==> src/rtl/alu_seq_pkg.sv <==
// Shared types and constants for the ALU sequencer slice.
// Holds the opcodes, the FSM state encoding and the default operand width.
package alu_seq_pkg;

    localparam int ALU_DATA_W = 4;

    localparam logic [2:0] OP_PAR   = 3'd0;
    localparam logic [2:0] OP_RCA   = 3'd1;
    localparam logic [2:0] OP_ADD   = 3'd2;
    localparam logic [2:0] OP_ORXOR = 3'd3;
    localparam logic [2:0] OP_RED   = 3'd4;
    localparam logic [2:0] OP_CAT   = 3'd5;
    localparam logic [2:0] OP_MUL   = 3'd6;
    localparam logic [2:0] OP_BAD   = 3'd7;

    typedef enum logic [1:0] {
        S_IDLE = 2'd0,
        S_EXEC = 2'd1,
        S_MUL  = 2'd2,
        S_DONE = 2'd3
    } state_t;

endpackage

==> src/rtl/alu_sequencer_if.sv <==
// Command/result handshake bundle between a driver and the sequencer.
// Ports: in_* command channel (valid/ready), out_* result channel (valid/ready).
interface alu_sequencer_if
    import alu_seq_pkg::*;
#(
    parameter int DATA_W = ALU_DATA_W
);
    logic                  in_valid;
    logic                  in_ready;
    logic [2:0]            in_op;
    logic [DATA_W-1:0]     in_a;
    logic [DATA_W-1:0]     in_b;
    logic                  in_use_acc;
    logic                  out_valid;
    logic                  out_ready;
    logic [2*DATA_W-1:0]   out_data;
    logic                  out_err;

    modport master (
        output in_valid, in_op, in_a, in_b, in_use_acc, out_ready,
        input  in_ready, out_valid, out_data, out_err
    );

    modport slave (
        input  in_valid, in_op, in_a, in_b, in_use_acc, out_ready,
        output in_ready, out_valid, out_data, out_err
    );

endinterface

==> src/rtl/alu_core.sv <==
// Combinational nibble ALU for every opcode except the multiply.
// Ports: op/a/b in; res (2*DATA_W) and err (invalid opcode) out.
module alu_core
    import alu_seq_pkg::*;
#(
    parameter int DATA_W = ALU_DATA_W
) (
    input  logic [2:0]          op,
    input  logic [DATA_W-1:0]   a,
    input  logic [DATA_W-1:0]   b,
    output logic [2*DATA_W-1:0] res,
    output logic                err
);

    logic [DATA_W-1:0] rca_sum;
    logic              rca_cout;

    // Explicit bit-serial carry chain, kept distinct from the '+' op.
    always_comb begin
        logic carry;
        carry   = 1'b0;
        rca_sum = '0;
        for (int i = 0; i < DATA_W; i++) begin
            rca_sum[i] = a[i] ^ b[i] ^ carry;
            carry      = (a[i] & b[i]) | (carry & (a[i] ^ b[i]));
        end
        rca_cout = carry;
    end

    always_comb begin
        res = '0;
        err = 1'b0;
        unique case (op)
            OP_PAR:   res = {{(2*DATA_W-1){1'b0}}, (~^a) & (~^b)};
            OP_RCA:   res = {{(DATA_W-1){1'b0}}, rca_cout, rca_sum};
            OP_ADD:   res = {{DATA_W{1'b0}}, a} + {{DATA_W{1'b0}}, b};
            OP_ORXOR: res = {a | b, a ^ b};
            OP_RED:   res = {{(2*DATA_W-1){1'b0}}, |{a, b}};
            OP_CAT:   res = {a, b};
            OP_MUL:   res = '0;
            OP_BAD: begin
                res = '0;
                err = 1'b1;
            end
        endcase
    end

endmodule

==> src/rtl/alu_sequencer.sv <==
// Multi-cycle ALU controller: accepts commands, runs ALU or shift-add MUL.
// Ports: clk, reset (sync, active-high), bus (slave), acc, op_count.
// Optional: define ALU_SEQ_OPCOUNT_EN to build the saturating op_count.
module alu_sequencer
    import alu_seq_pkg::*;
#(
    parameter int DATA_W    = ALU_DATA_W,
    parameter int MUL_STEPS = ALU_DATA_W
) (
    input  logic                  clk,
    input  logic                  reset,
    alu_sequencer_if.slave        bus,
    output logic [2*DATA_W-1:0]   acc,
    output logic [7:0]            op_count
);

    localparam int STEP_W = $clog2(MUL_STEPS + 1);

    state_t state_q, state_d;

    logic [2:0]           op_q;
    logic [DATA_W-1:0]    a_q;
    logic [DATA_W-1:0]    b_q;
    logic [2*DATA_W-1:0]  prod_q;
    logic [2*DATA_W-1:0]  mcand_q;
    logic [DATA_W-1:0]    mplier_q;
    logic [STEP_W-1:0]    step_q;
    logic [2*DATA_W-1:0]  out_data_q;
    logic                 out_err_q;

    logic [2*DATA_W-1:0]  core_res;
    logic                 core_err;
    logic [2*DATA_W-1:0]  prod_next;
    logic                 mul_last;
    logic                 done_hs;

    alu_core #(.DATA_W(DATA_W)) u_core (
        .op  (op_q),
        .a   (a_q),
        .b   (b_q),
        .res (core_res),
        .err (core_err)
    );

    // mcand_q is shifted left each step, so it already equals A<<step.
    assign prod_next = mplier_q[0] ? prod_q + mcand_q : prod_q;
    assign mul_last  = (step_q == STEP_W'(MUL_STEPS - 1));
    assign done_hs   = (state_q == S_DONE) && bus.out_ready;

    // Handshake outputs depend on state only: no out_ready->in_ready path.
    assign bus.in_ready  = (state_q == S_IDLE);
    assign bus.out_valid = (state_q == S_DONE);
    assign bus.out_data  = out_data_q;
    assign bus.out_err   = out_err_q;

    always_ff @(posedge clk) begin
        if (reset) state_q <= S_IDLE;
        else       state_q <= state_d;
    end

    always_comb begin
        state_d = state_q;
        unique case (state_q)
            S_IDLE: if (bus.in_valid) state_d = S_EXEC;
            S_EXEC: state_d = (op_q == OP_MUL) ? S_MUL : S_DONE;
            S_MUL:  if (mul_last) state_d = S_DONE;
            S_DONE: if (bus.out_ready) state_d = S_IDLE;
            default: state_d = S_IDLE;
        endcase
    end

    always_ff @(posedge clk) begin
        if (reset) begin
            op_q       <= '0;
            a_q        <= '0;
            b_q        <= '0;
            prod_q     <= '0;
            mcand_q    <= '0;
            mplier_q   <= '0;
            step_q     <= '0;
            out_data_q <= '0;
            out_err_q  <= 1'b0;
            acc        <= '0;
        end else begin
            unique case (state_q)
                S_IDLE: begin
                    if (bus.in_valid) begin
                        op_q <= bus.in_op;
                        a_q  <= bus.in_a;
                        b_q  <= bus.in_use_acc ? acc[DATA_W-1:0]
                                               : bus.in_b;
                    end
                end
                S_EXEC: begin
                    if (op_q == OP_MUL) begin
                        prod_q   <= '0;
                        mcand_q  <= {{DATA_W{1'b0}}, a_q};
                        mplier_q <= b_q;
                        step_q   <= '0;
                    end else begin
                        out_data_q <= core_res;
                        out_err_q  <= core_err;
                        acc        <= core_res;
                    end
                end
                S_MUL: begin
                    prod_q   <= prod_next;
                    mcand_q  <= mcand_q << 1;
                    mplier_q <= mplier_q >> 1;
                    step_q   <= step_q + 1'b1;
                    if (mul_last) begin
                        out_data_q <= prod_next;
                        out_err_q  <= 1'b0;
                        acc        <= prod_next;
                    end
                end
                default: ;
            endcase
        end
    end

`ifdef ALU_SEQ_OPCOUNT_EN
    always_ff @(posedge clk) begin
        if (reset)
            op_count <= 8'd0;
        else if (done_hs && (op_count != 8'hFF))
            op_count <= op_count + 8'd1;
    end
`else
    assign op_count = 8'd0;
    logic unused_hs;
    assign unused_hs = done_hs;
`endif

endmodule

==> src/flat_wrapper.sv <==
// flat-port wrapper written by rule: the top's interface ports become plain ports
module alu_sequencer_flat import alu_seq_pkg::*;
#(
    parameter int DATA_W    = ALU_DATA_W,
    parameter int MUL_STEPS = ALU_DATA_W
)
  (clk, reset, acc, op_count, bus_in_valid, bus_in_op, bus_in_a, bus_in_b, bus_in_use_acc, bus_out_ready, bus_in_ready, bus_out_valid, bus_out_data, bus_out_err);
  alu_sequencer_if #(.DATA_W(DATA_W)) bus_i ();
  input  logic clk;
  input  logic reset;
  output logic [2*DATA_W-1:0] acc;
  output logic [7:0] op_count;
  input wire logic [$bits(bus_i.in_valid)-1:0] bus_in_valid;
  input wire logic [$bits(bus_i.in_op)-1:0] bus_in_op;
  input wire logic [$bits(bus_i.in_a)-1:0] bus_in_a;
  input wire logic [$bits(bus_i.in_b)-1:0] bus_in_b;
  input wire logic [$bits(bus_i.in_use_acc)-1:0] bus_in_use_acc;
  input wire logic [$bits(bus_i.out_ready)-1:0] bus_out_ready;
  output wire logic [$bits(bus_i.in_ready)-1:0] bus_in_ready;
  output wire logic [$bits(bus_i.out_valid)-1:0] bus_out_valid;
  output wire logic [$bits(bus_i.out_data)-1:0] bus_out_data;
  output wire logic [$bits(bus_i.out_err)-1:0] bus_out_err;
  assign bus_i.in_valid = bus_in_valid;
  assign bus_i.in_op = bus_in_op;
  assign bus_i.in_a = bus_in_a;
  assign bus_i.in_b = bus_in_b;
  assign bus_i.in_use_acc = bus_in_use_acc;
  assign bus_i.out_ready = bus_out_ready;
  assign bus_in_ready = bus_i.in_ready;
  assign bus_out_valid = bus_i.out_valid;
  assign bus_out_data = bus_i.out_data;
  assign bus_out_err = bus_i.out_err;
  alu_sequencer #(.DATA_W(DATA_W), .MUL_STEPS(MUL_STEPS)) u_core (.clk(clk), .reset(reset), .bus(bus_i), .acc(acc), .op_count(op_count));
endmodule
==> config.mk <==
export PLATFORM = asap7
export DESIGN_NAME = alu_sequencer_flat
export DESIGN_NICKNAME = d
export VERILOG_FILES = /design/src/rtl/alu_seq_pkg.sv /design/src/rtl/alu_sequencer_if.sv /design/src/rtl/alu_core.sv /design/src/rtl/alu_sequencer.sv /design/src/flat_wrapper.sv
export SDC_FILE = /design/constraint.sdc
export NUM_CORES = 1
export LEC_CHECK = 0
export ABC_AREA = 1
export BUFFER_PORTS_ARGS = -buffer_cell BUFx3_ASAP7_75t_R
export CAP_MARGIN = 10
export CORE_ASPECT_RATIO = 0.5
export CORE_MARGIN = 1
export CORE_UTILIZATION = 55
export CORNER = BC
export CTS_CLUSTER_DIAMETER = 40
export DETAILED_ROUTE_END_ITERATION = 7
export HOLD_SLACK_MARGIN = 2.0
export MAX_ROUTING_LAYER = M5
export PLACE_DENSITY = 0.78
export REMOVE_ABC_BUFFERS = 1
export SYNTH_ARGS = -nofsm -noshare
export SYNTH_HDL_FRONTEND = slang
export SYNTH_SLANG_ARGS = --single-unit
export TNS_END_PERCENT = 1
==> constraint.sdc <==
# times in ps, capacitances in fF
create_clock -name clk -period 260 [get_ports clk]
set_input_delay 26 -clock clk [delete_from_list [all_inputs] [get_ports clk]]
set_output_delay 26 -clock clk [all_outputs]
set_load 0.5 [all_outputs]
Word level (Yosys, flattened, before mapping)
Index checks and enable logic that the tools add are counted.

Bits in registers: 45. Logic and storage cells: 83. Bits of input ports: 16.

Bitwise operators: 20. Add/sub/neg operators: 3. Multiplexer cells: 23. Reductions and logical operators: 11. Equality and inequality tests: 16.

Operators by type and width (number): one-hot mux 8 bit (7 select lines) (1); one-hot mux 8 bit (2 select lines) (3); 2-to-1 mux 8 bit (5); equality test 3 bit (second input constant) (4); equality test 3 x 2 -> 1 bit (second input constant) (3); adder 8 bit (1); bitwise AND 1 bit (8); 2-to-1 mux 4 bit (2); != test 2 bit (second input constant) (4); one-hot mux 2 bit (4 select lines) (1); one-hot mux 4 bit (2 select lines) (1); OR reduction 8 bit (1); XNOR reduction 4 bit (2); bitwise XOR 1 bit (7); 2-to-1 mux 2 bit (3); one-hot mux 3 bit (2 select lines) (1); AND reduction 3 bit (2); adder 4 x 4 -> 5 bit (1); equality test 2 bit (second input constant) (2); 2-to-1 mux 1 bit (4); bitwise OR 4 bit (1); AND reduction 2 bit (2); bitwise XOR 4 bit (1); adder 3 x 1 -> 3 bit (second input constant) (1); other kinds (10) (12).

Longest topological paths before layout
Gate-level depths: netlist of run 1.

Word-level depth: 10. Mapped depth: 10.

Modules after synthesis
Synthesis of run 1 repeated with hierarchy kept, for this count alone.

Cell total of the unflattened synthesis: 415. Area, all modules: 48.464 sq um.

By module, submodules not included: alu_sequencer (area an instance 39.162 sq um, times used 1, seq. area each 13.122 sq um, cells each 328); alu_core (area an instance 9.302 sq um, times used 1, seq. area each 0.000 sq um, cells each 87).

Least setup slack after synthesis of run 1
OpenSTA, ideal clock, no wires.

Path type: register to register. Start: register u_core.b_q[1]. End: register u_core.acc[3]. Library setup time: 15.4 ps. Path buffers: 0. Setup slack: 43.7 ps. Required time: 244.6 ps. Arrival time: 200.9 ps. Cell stages (with the launch flop): 10. Clock period less this slack: 216.3 ps. Path through: DFFHQNx1 > XOR2x2 > NAND2x1 > OA21x2 > FAx1 > XOR2x2 > NAND2x1 > AO21x1 > AND2x2 > AOI21x1.

Longest elaborated chain between the ends: 9. Elaborated cells on any way between the ends: 11. Classes of those cells: add/sub (1); mux (3); bitwise (7).

Ends and longest elaborated chain: start, declared (line alu_sequencer.sv:23) `logic [DATA_W-1:0] b_q;`; start signal, assigned (line alu_sequencer.sv:90) `b_q <= bus.in_use_acc ? acc[DATA_W-1:0]`; bitwise XOR 1 bit (line alu_core.sv:25) `carry = (a[i] & b[i]) | (carry & (a[i] ^ b[i]));`; bitwise AND 1 bit (line alu_core.sv:25); bitwise OR 1 bit (line alu_core.sv:25); bitwise AND 1 bit (line alu_core.sv:25); bitwise OR 1 bit (line alu_core.sv:25); bitwise XOR 1 bit (line alu_core.sv:24) `rca_sum[i] = a[i] ^ b[i] ^ carry;`; one-hot mux 8 bit (7 select lines) (*) (line alu_core.sv:33) `unique case (op)`; 2-to-1 mux 8 bit (*) (line alu_sequencer.sv:95) `if (op_q == OP_MUL) begin`; one-hot mux 8 bit (2 select lines) (*) (line alu_sequencer.sv:85) `unique case (state_q)`; end signal, assigned (line alu_sequencer.sv:103) `acc <= core_res;`; end signal, assigned (line alu_sequencer.sv:114) `acc <= prod_next;`; end, declared (line alu_sequencer.sv:13) `output logic [2*DATA_W-1:0] acc,`.

Every way passes the cells marked *; elsewhere a longest branch is shown, timed or not. The select of a mux whose other input is x is not followed. A chain may end at the register's enable or synchronous reset.

Final worst setup path of run 1
Ends and elaborated chain as after synthesis.

==> impl_metrics.tcl, run 1 <==
set metrics [dict create \
    fillCellCount 426 \
    starting_density_of_the_core_pct 57.16 \
    setup_repair_after_global_routing_missed_its_margin "no" \
    reg2reg_depth 9 \
    synth-seq-area-share_pct 28.76 \
    routed-via-count 3231 \
    cts-resized-gates 0 \
    r2r_setup_slack_ps 36 \
    postRouteWirelength_um 884 \
    synth_top_cells_by_area "DFFHQNx1_ASAP7_75t_R 29%, AOI21x1_ASAP7_75t_R 7.4%, AO21x1_ASAP7_75t_R 7.1%" \
    die-height_um 8.440 \
    timing.hold.ws_ps 4.317 \
    synth_top_area_share_pct 28.76 \
    design.core.area_um2 79.81 \
    cap_violations 0 \
    globalRouteTotalUtil_pct 11.77 \
    finalSetupViolations 0 \
    buffer_ports.inserted 34 \
    synth.most_common_cell "DFFHQNx1_ASAP7_75t_R" \
    critical_path.max_fanout 6 \
    slew_at_the_pin_with_the_worst_max_slew_slack_ps 109.6 \
    hold_start "reset" \
    timing.critical_path.required_ps 297 \
    fin_crit_ps 224.5 \
    number_of_global_route_vias_before_repair 3033 \
    grt_pass1_wl_um 1453 \
    synth_top_flop_cell "DFFHQNx1_ASAP7_75t_R" \
    cts_tree "done" \
    maximum_number_of_pins_on_one_net_before_global_route_repair 26 \
    diodes 0 \
    r2r-end "u_core.acc[3]" \
    hold_viol_final 0 \
    detailroute.wirelength.m4_um 94 \
    synth.avg_cell_area_um2 0.1185 \
    ir_drop_mv 6.043 \
    p_per_area_nw_per_um2 18860 \
    post-synth-top-area-cell "DFFHQNx1_ASAP7_75t_R" \
    areaGrowthSynthToFinish_pct 5.976 \
    post_route_cells_drive_above_1_share_pct 33.25 \
    timing.clock.skew_ps 3.826 \
    path_clk_slew_ps 20 \
    globalplace.congestion 0.5912 \
    htree_levels 2 \
    drcViolationCount 0 \
    worstSetupStartpointType "flip-flop" \
    die_w_um 14.88 \
    drt_iter0_drc 72 \
    outcome "complete, no violations" \
    avgViaCountPerCell 7.244 \
    timing.hold.worst_endpoint "u_core.step_q[2]" \
    fin_crit_sh_pct 86.33 \
    routed_wirelength_normalized_by_instance_count_um 1.982 \
    synth_warnings 1 \
    fmax_mhz 4455 \
    layout.nets 417 \
    synth.ff_latch_count 45 \
    cts-hold-fix-buffers 0 \
    synthArstFlopShare_pct 0 \
    m3WireLength_um 398 \
    worstPathArrival_ps 262 \
    worstSetupPathType "reg2reg" \
    worst_slew_margin_rel_pct 65.75 \
    clk_path_buf_depth 2 \
    cts_buffers 5 \
    dp_hpwl_um 680.1 \
    regToRegStartpoint "u_core.b_q[1]" \
    p_leak_nw 31.06 \
    row_count 23 \
    detail-route-antenna-nets 0 \
    grt-ovfl-total 0 \
    postSynthCellCount 385 \
    worstSetupEndpointType "flip-flop" \
    synth.lib_cells_used.distinct 35 \
    drtPass1Iterations 2 \
    holdCritPathClass "in2reg" \
    fp.dieArea_um2 125.6 \
    ctsRootBufferMaster "BUFx4_ASAP7_75t_R" \
    timing_max_transition_violations_final 0 \
    top_level_ports 43 \
    placed_cell_area_um2 47.59 \
    synth_common_cells "45 x DFFHQNx1_ASAP7_75t_R, 43 x INVx1_ASAP7_75t_R, 37 x AO21x1_ASAP7_75t_R, 34 x BUFx2_ASAP7_75t_R, 33 x NAND2x1_ASAP7_75t_R" \
    insertion_delay_ps 45 \
    cts.sink_count 45 \
    min_path_cells 2 \
    final_cell_area_um2 48.35 \
    syn_area_um2 45.62 \
    m2Wirelength_um 366 \
    post-cts-setup-buffers 0 \
]
[per-stage QoR]
stage	utilization (%)	std cells	total power, mW	setup slack (ps)	TNS, ps
after global placement	59.63	438	0.7667	38.30	0
after detailed placement	59.63	438	0.7702	34.92	0
after CTS	60.58	446	0.9120	37.28	0
final	60.58	446	0.9116	35.53	0
after floorplan	-	353	0.6900	-30.21	-405.9
after global routing	60.58	446	0.9397	26.52	0
[sequential cells by signal (all words and copies together), names as in the netlist]
signal,cells
u_core.acc,8
u_core.mcand_q,8
u_core.prod_q,8
u_core.a_q,4
u_core.b_q,4
u_core.mplier_q,4
u_core.op_q,3
u_core.step_q,3
u_core.state_q,2
u_core.bus.out_err,1
[metal layers]
| metal | global-route usage (%) | share of wire, % |
|---|---|---|
| M7 | - | 0 |
| M2 | 21.94 | 41 |
| M3 | 17.68 | 45 |
| M5 | 2.218 | 2.8 |
| M6 | - | 0 |
| M4 | 1.861 | 11 |
[placed cells by master (no fill, tap or decap), drive strengths merged, types with 8 or more instances in the layout]
cell	instances
INV	49
DFFHQN	45
BUF	45
AO21	37
NAND2	35
AOI21	29
OA21	27
NOR2	20
OAI21	18
AND2	17
XOR2	13
OA211	13
OR4	10
AND3	9
TIELO	8
[power breakdown]
group,internal (mW),total [mW],leakage [nW],switching (mW)
Clock,0.0566,0.150,0.554,0.0933
Combinational,0.185,0.383,23.2,0.197
Sequential,0.324,0.379,7.32,0.0550
Total,0.566,0.912,31.1,0.346
[how the worst max path moves through the flow]
stage | slack [ps] | depth (start not counted) | startpoint | to
6_report | 36 | 9 | u_core.b_q[1] | u_core.acc[3]
5_1_grt | 27 | 9 | u_core.b_q[1] | u_core.acc[3]
4_1_cts | 37 | 9 | u_core.b_q[1] | u_core.acc[3]
3_5_place_dp | 35 | 9 | u_core.b_q[1] | u_core.acc[3]
3_3_place_gp | 38 | 9 | u_core.b_q[1] | u_core.acc[3]
2_1_floorplan | -30 | 7 | u_core.state_q[0] | u_core.step_q[1]
[cell type report]
class / count / area [µm²] / share of cell area (%)
Multi-Input combinational cell: 253 / 27.18 / 56.21
Tie cell: 8 / 0.3499 / 0.7238
Clock buffer: 6 / 0.5832 / 1.206
Sequential cell: 45 / 13.12 / 27.14
Inverter: 47 / 2.187 / 4.524
Tap cell: 46 / 1.341 / 2.774
Clock inverter: 2 / 0.1750 / 0.3619
Timing Repair Buffer: 39 / 3.412 / 7.057
[logic make-up after synthesis]
| group | share of synthesized area (%) |
|---|---|
| compound gates | 32.41 |
| fa+ha+maj | 1.182 |
| flops | 28.76 |
| xor+xnor | 6.679 |
| buf+inv | 11.57 |
| simple gates | 19.30 |
| other cells | 0.09588 |
[critical path, stage by stage (launching register included)]
cell                  delay [ps]
DFFHQNx1_ASAP7_75t_R          56
XOR2x2_ASAP7_75t_R            36
NAND2x1_ASAP7_75t_R            9
OA21x2_ASAP7_75t_R            15
FAx1_ASAP7_75t_R              25
XOR2x2_ASAP7_75t_R            34
NAND2x1_ASAP7_75t_R            6
AO21x1_ASAP7_75t_R            15
AND2x2_ASAP7_75t_R            15
AOI21x1_ASAP7_75t_R            8
Power figures use the tool's default switching activity.
==> run 2, diff against run 1 <==
Settings changed: REMOVE_ABC_BUFFERS 1 to not set.
==> impl_metrics.tcl, run 2 (same netlist as run 1, synthesis figures left out) <==
set metrics [dict create \
    outcome "complete, no violations" \
    reg2reg_depth 9 \
    placed_cell_area_um2 47.50 \
    p_sw_share_pct 35.41 \
    cap_violations 0 \
    critical_path.max_fanout 6 \
    critical_path.cell_chain "XOR2x2 > NAND2x1 > OA21x2 > FAx1 > XOR2x2 > NAND2x1 > AO21x1 > AND2x2 > AOI21x1" \
    timing.hold.worst_endpoint "u_core.prod_q[2]" \
    largest_registers "u_core.acc x8, u_core.mcand_q x8, u_core.prod_q x8" \
    cts.sink_count 45 \
    timing.critical_path.required_ps 296 \
    post-cts-setup-buffers 0 \
    drt_iter0_drc 57 \
    routed-via-count 3149 \
    fmax_mhz 4531 \
    layout.nets 416 \
    p_leak_nw 31.36 \
    fin_crit_sh_pct 84.89 \
    number_of_global_route_vias_before_repair 2915 \
    cts-resized-gates 0 \
    critPathBufInv 0 \
    setup_repair_after_global_routing_missed_its_margin "no" \
    finalSetupViolations 0 \
    hold_start "reset" \
    slew_at_the_pin_with_the_worst_max_slew_slack_ps 103.4 \
    cts_buffers 5 \
    globalplace.congestion 0.5818 \
    top_level_ports 43 \
    max_stage_delay_ps 54 \
    design.core.area_um2 79.81 \
    sequentialPowerShare_pct 39.8 \
    min_path_cells 2 \
    die-height_um 8.440 \
    fin_setup_tns_ps 0 \
    hold_viol_final 0 \
    buffer_ports.inserted 34 \
    timing_max_transition_violations_final 0 \
    die_w_um 14.88 \
    max_stage_delay_cell_worst_path "DFFHQNx1_ASAP7_75t_R" \
    power_switching_mw 0.3370 \
    worstPathArrival_ps 257 \
    layout_commonest_cell "DFFHQNx1_ASAP7_75t_R" \
    regToRegStartpoint "u_core.b_q[1]" \
    starting_density_of_the_core_pct 57.16 \
    areaGrowthSynthToFinish_pct 6.519 \
    p_int_mw 0.6148 \
    p_per_area_nw_per_um2 19590 \
    grt_pass1_wl_um 1351 \
    avgViaCountPerCell 7.076 \
    fin_crit_ps 220.7 \
    worstSetupStartpointType "flip-flop" \
    clk_path_buf_depth 2 \
    drcViolationCount 0 \
    insertion_delay_ps 43 \
    post_route_cells_drive_above_1_share_pct 33.08 \
    path_clk_slew_ps 19 \
    worst_slew_margin_rel_pct 67.69 \
    final_cell_area_um2 48.60 \
    worstSetupPathType "reg2reg" \
    grt-ovfl-total 0 \
    top_library_cells_by_usage_in_the_layout_fill_and_taps_aside "45 x DFFHQNx1_ASAP7_75t_R, 43 x INVx1_ASAP7_75t_R, 38 x BUFx3_ASAP7_75t_R, 37 x AO21x1_ASAP7_75t_R, 33 x NAND2x1_ASAP7_75t_R" \
    globalRouteTotalUtil_pct 10.84 \
    row_count 23 \
    cts_tree "done" \
    timing.clock.skew_ps 3.033 \
    power_frac_clock_pct 20.4 \
    cp_top_family "XOR/XNOR gates" \
    power_frac_comb_pct 39.8 \
    holdCritPathClass "in2reg" \
    fp.dieArea_um2 125.6 \
    ctsRootBufferMaster "BUFx4_ASAP7_75t_R" \
    routed_wirelength_normalized_by_instance_count_um 1.881 \
    ir_drop_mv 7.457 \
    drtPass1Iterations 2 \
    dp_hpwl_um 659.3 \
    worstSetupEndpointType "flip-flop" \
    r2r_setup_slack_ps 39 \
    diodes 0 \
    maximum_number_of_pins_on_one_net_before_global_route_repair 26 \
    detail-route-antenna-nets 0 \
    postRouteWirelength_um 837 \
    htree_levels 2 \
    cts-hold-fix-buffers 0 \
    r2r-end "u_core.acc[3]" \
]
## run 2: changes by cell type in the layout (fill, tap and decap cells not counted), sizes merged
cell / delta
INV: -2
BUF: +1
## run 2: area by class of cell
class | count | area, µm²
fillers | 436 | 31.22
multi-input cells | 253 | 27.18
flip-flops and latches | 45 | 13.12
tie cells | 8 | 0.3499
well taps | 46 | 1.341
repair buffers | 38 | 3.324
clock buffers | 8 | 1.094
inverters | 47 | 2.187
## run 2: routing by layer
layer / vias up / GRT usage (%) / part of all wire, % / wire length [µm]
M7: - / - / 0 / 0
M6: 0 / - / 0 / 0
M3: 160 / 16.45 / 46 / 382
M2: 1687 / 19.97 / 44 / 366
M1: 1276 / - / - / -
M5: 0 / 2.218 / 3.2 / 27
M4: 26 / 1.613 / 7.3 / 61
## run 2: worst max path at each step
| stage | start | cells after the start | slack (ps) | to |
|---|---|---|---|---|
| after detailed placement | u_core.b_q[1] | 9 | 36 | u_core.acc[3] |
| after CTS | u_core.b_q[1] | 9 | 40 | u_core.acc[3] |
| after global placement | u_core.b_q[1] | 9 | 39 | u_core.acc[3] |
| final | u_core.b_q[1] | 9 | 39 | u_core.acc[3] |
| after floorplan | u_core.b_q[1] | 9 | 44 | u_core.acc[3] |
| after global routing | u_core.state_q[0] | 8 | 33 | u_core.acc[6] |
## run 2: power by group through the flow
stage / Combinational (mW) / Clock, mW / Sequential, mW
6_report: 0.379 / 0.194 / 0.379
5_1_grt: 0.394 / 0.203 / 0.382
4_1_cts: 0.378 / 0.196 / 0.379
3_5_place_dp: 0.378 / 0 / 0.389
3_3_place_gp: 0.373 / 0 / 0.388
2_1_floorplan: 0.353 / 0 / 0.372
## run 2: through the flow
step	instances	hold WS (ps)	worst slack, ps	utilization (%)	total power, mW
floorplan	392	39.99	43.67	-	0.7246
global placement	437	41.83	39.04	59.52	0.7607
detailed placement	437	41.61	35.79	59.52	0.7668
CTS	445	5.700	39.83	60.89	0.9526
global route	445	6.531	32.58	60.89	0.9787
finish	445	6.288	39.28	60.89	0.9518
==> run 3, diff against run 2 <==
Settings changed: CORE_UTILIZATION 55 to 53.
Clock period 260 ps to 190 ps, I/O delays scaled along.
==> impl_metrics.tcl, run 3 (same netlist as run 1, synthesis figures left out) <==
set metrics [dict create \
    ctsRootBufferMaster "BUFx4_ASAP7_75t_R" \
    top_level_ports 43 \
    timing.hold.ws_ps 2.659 \
    row_count 24 \
    critical_path.max_fanout 2 \
    diodes 0 \
    worstSetupEndpointType "flip-flop" \
    slew_at_the_pin_with_the_worst_max_slew_slack_ps 110.5 \
    cts-hold-fix-buffers 0 \
    cts_buffers 5 \
    violated_checks "negative setup slack" \
    setup_ws_ps -12.76 \
    htree_levels 2 \
    postRouteWirelength_um 902 \
    routed_wirelength_normalized_by_instance_count_um 1.903 \
    globalRouteTotalUtil_pct 11.36 \
    number_of_global_route_vias_before_repair 3184 \
    cts.sink_count 45 \
    insertion_delay_ps 44 \
    die_w_um 15.12 \
    power.total_mw 1.336 \
    dp_hpwl_um 707.4 \
    p_per_area_nw_per_um2 26180 \
    path_clk_slew_ps 22 \
    worstSetupStartpointType "flip-flop" \
    clk_path_buf_depth 2 \
    drt_iter0_drc 46 \
    design.core.area_um2 84.68 \
    timing.clock.skew_ps 4.010 \
    m3WireLength_um 461 \
    hold_viol_final 0 \
    placed_cell_area_um2 49.99 \
    cap_violations 0 \
    post_route_cells_drive_above_1_share_pct 37.56 \
    fillCellCount 418 \
    globalplace.congestion 0.5975 \
    fin_crit_ps 202.8 \
    pre_cts_ws_ps -16.42 \
    m2Wirelength_um 362 \
    worstPathArrival_ps 239 \
    grt-ovfl-total 0 \
    fp.dieArea_um2 129.4 \
    drtPass1Iterations 4 \
    worstSetupPathType "reg2reg" \
    dp.cells 466 \
    finalSetupViolations 7 \
    buffer_ports.inserted 34 \
    die-height_um 8.560 \
    largest_registers "u_core.acc x8, u_core.mcand_q x8, u_core.prod_q x8" \
    fin_crit_sh_pct 106.7 \
    layout_commonest_cell "BUFx3_ASAP7_75t_R" \
    grt_pass1_wl_um 1497 \
    outcome "complete, but fails checks" \
    top_library_cells_by_usage_in_the_layout_fill_and_taps_aside "64 x BUFx3_ASAP7_75t_R, 44 x DFFHQNx1_ASAP7_75t_R, 43 x INVx1_ASAP7_75t_R, 37 x AO21x1_ASAP7_75t_R, 33 x NAND2x1_ASAP7_75t_R" \
    setup_repair_after_global_routing_missed_its_margin "yes" \
    holdCritPathClass "in2reg" \
    final_cell_area_um2 51.03 \
    final_cell_count_no_fill 474 \
    layout.nets 443 \
    routed-via-count 3365 \
    detailroute.wirelength.m4_um 60 \
    timing_max_transition_violations_final 0 \
    detail-route-antenna-nets 0 \
    maximum_number_of_pins_on_one_net_before_global_route_repair 25 \
    areaGrowthSynthToFinish_pct 11.86 \
    starting_density_of_the_core_pct 53.87 \
    timing.critical_path.required_ps 226 \
    cts_tree "done" \
    fmax_mhz 4932 \
    avgViaCountPerCell 7.099 \
    ir_drop_mv 6.286 \
    p_leak_nw 34.52 \
    drcViolationCount 0 \
    worst_slew_margin_rel_pct 65.48 \
]
## run 3: cell count changes in the layout (fill, tap and decap cells not counted)
cell,previous run,this run
DFFHQNx2_ASAP7_75t_R,0,1
DFFHQNx1_ASAP7_75t_R,45,44
BUFx10_ASAP7_75t_R,0,1
BUFx2_ASAP7_75t_R,2,0
BUFx4f_ASAP7_75t_R,0,2
BUFx3_ASAP7_75t_R,38,64
BUFx24_ASAP7_75t_R,1,0
BUFx12_ASAP7_75t_R,0,1
## run 3: what timing repair did
item,in CTS,in global routing
gates resized for setup,0,1
pin swaps,1,0
endpoints found under the setup margin,2,12
setup buffers,0,0
## run 3: path summary, 6_finish.rpt
check / startpoint / endpoint / depth (start not counted) / slack [ps]
setup / recovery: u_core.b_q[1] / u_core.acc[3] / 9 / -13
hold / removal: bus_in_valid / u_core.state_q[0] / 3 / 3
setup reg to reg: u_core.b_q[1] / u_core.acc[3] / 9 / -13
hold reg to reg: u_core.mplier_q[3] / u_core.mplier_q[3] / 1 / 43
## run 3: area by class of cell
cell class                 instances  area, µm²  share of cell area (%)
clock buffer                       8     0.9769                   1.914
inverter                          47      2.187                   4.286
multi-input combinational        253      27.18                   53.26
sequential                        45      13.14                   25.74
tap                               48      1.400                   2.743
tie                                8     0.3499                  0.6857
timing repair buffer              65      5.803                   11.37
## run 3: routing by layer
| metal | vias up | share of wire (%) | track usage [%] |
|---|---|---|---|
| M1 | 1331 | - | - |
| M2 | 1833 | 40 | 20.78 |
| M3 | 166 | 51 | 17.73 |
| M4 | 35 | 6.7 | 1.773 |
| M5 | 0 | 2.0 | 1.891 |
| M6 | 0 | 0 | - |
| M7 | - | 0 | - |
## run 3: power breakdown
part	switching (mW)	internal, mW
Combinational	0.304	0.292
Sequential	0.0503	0.444
Clock	0.122	0.124
## run 3: critical path: stages (launching register included)
cell                  delay, ps
DFFHQNx2_ASAP7_75t_R         45
XOR2x2_ASAP7_75t_R           29
NAND2x1_ASAP7_75t_R           9
OA21x2_ASAP7_75t_R           15
FAx1_ASAP7_75t_R             22
XOR2x2_ASAP7_75t_R           31
NAND2x1_ASAP7_75t_R           6
AO21x1_ASAP7_75t_R           15
AND2x2_ASAP7_75t_R           15
AOI21x1_ASAP7_75t_R           8
## run 3: metrics by stage
| step | TNS, ps | utilization, % |
|---|---|---|
| finish | -23.30 | 60.26 |
| global route | -60.68 | 60.26 |
| CTS | -15.82 | 60.19 |
| detailed placement | -27.91 | 59.04 |
| global placement | -22.26 | 59.04 |
| floorplan | -41.74 | - |
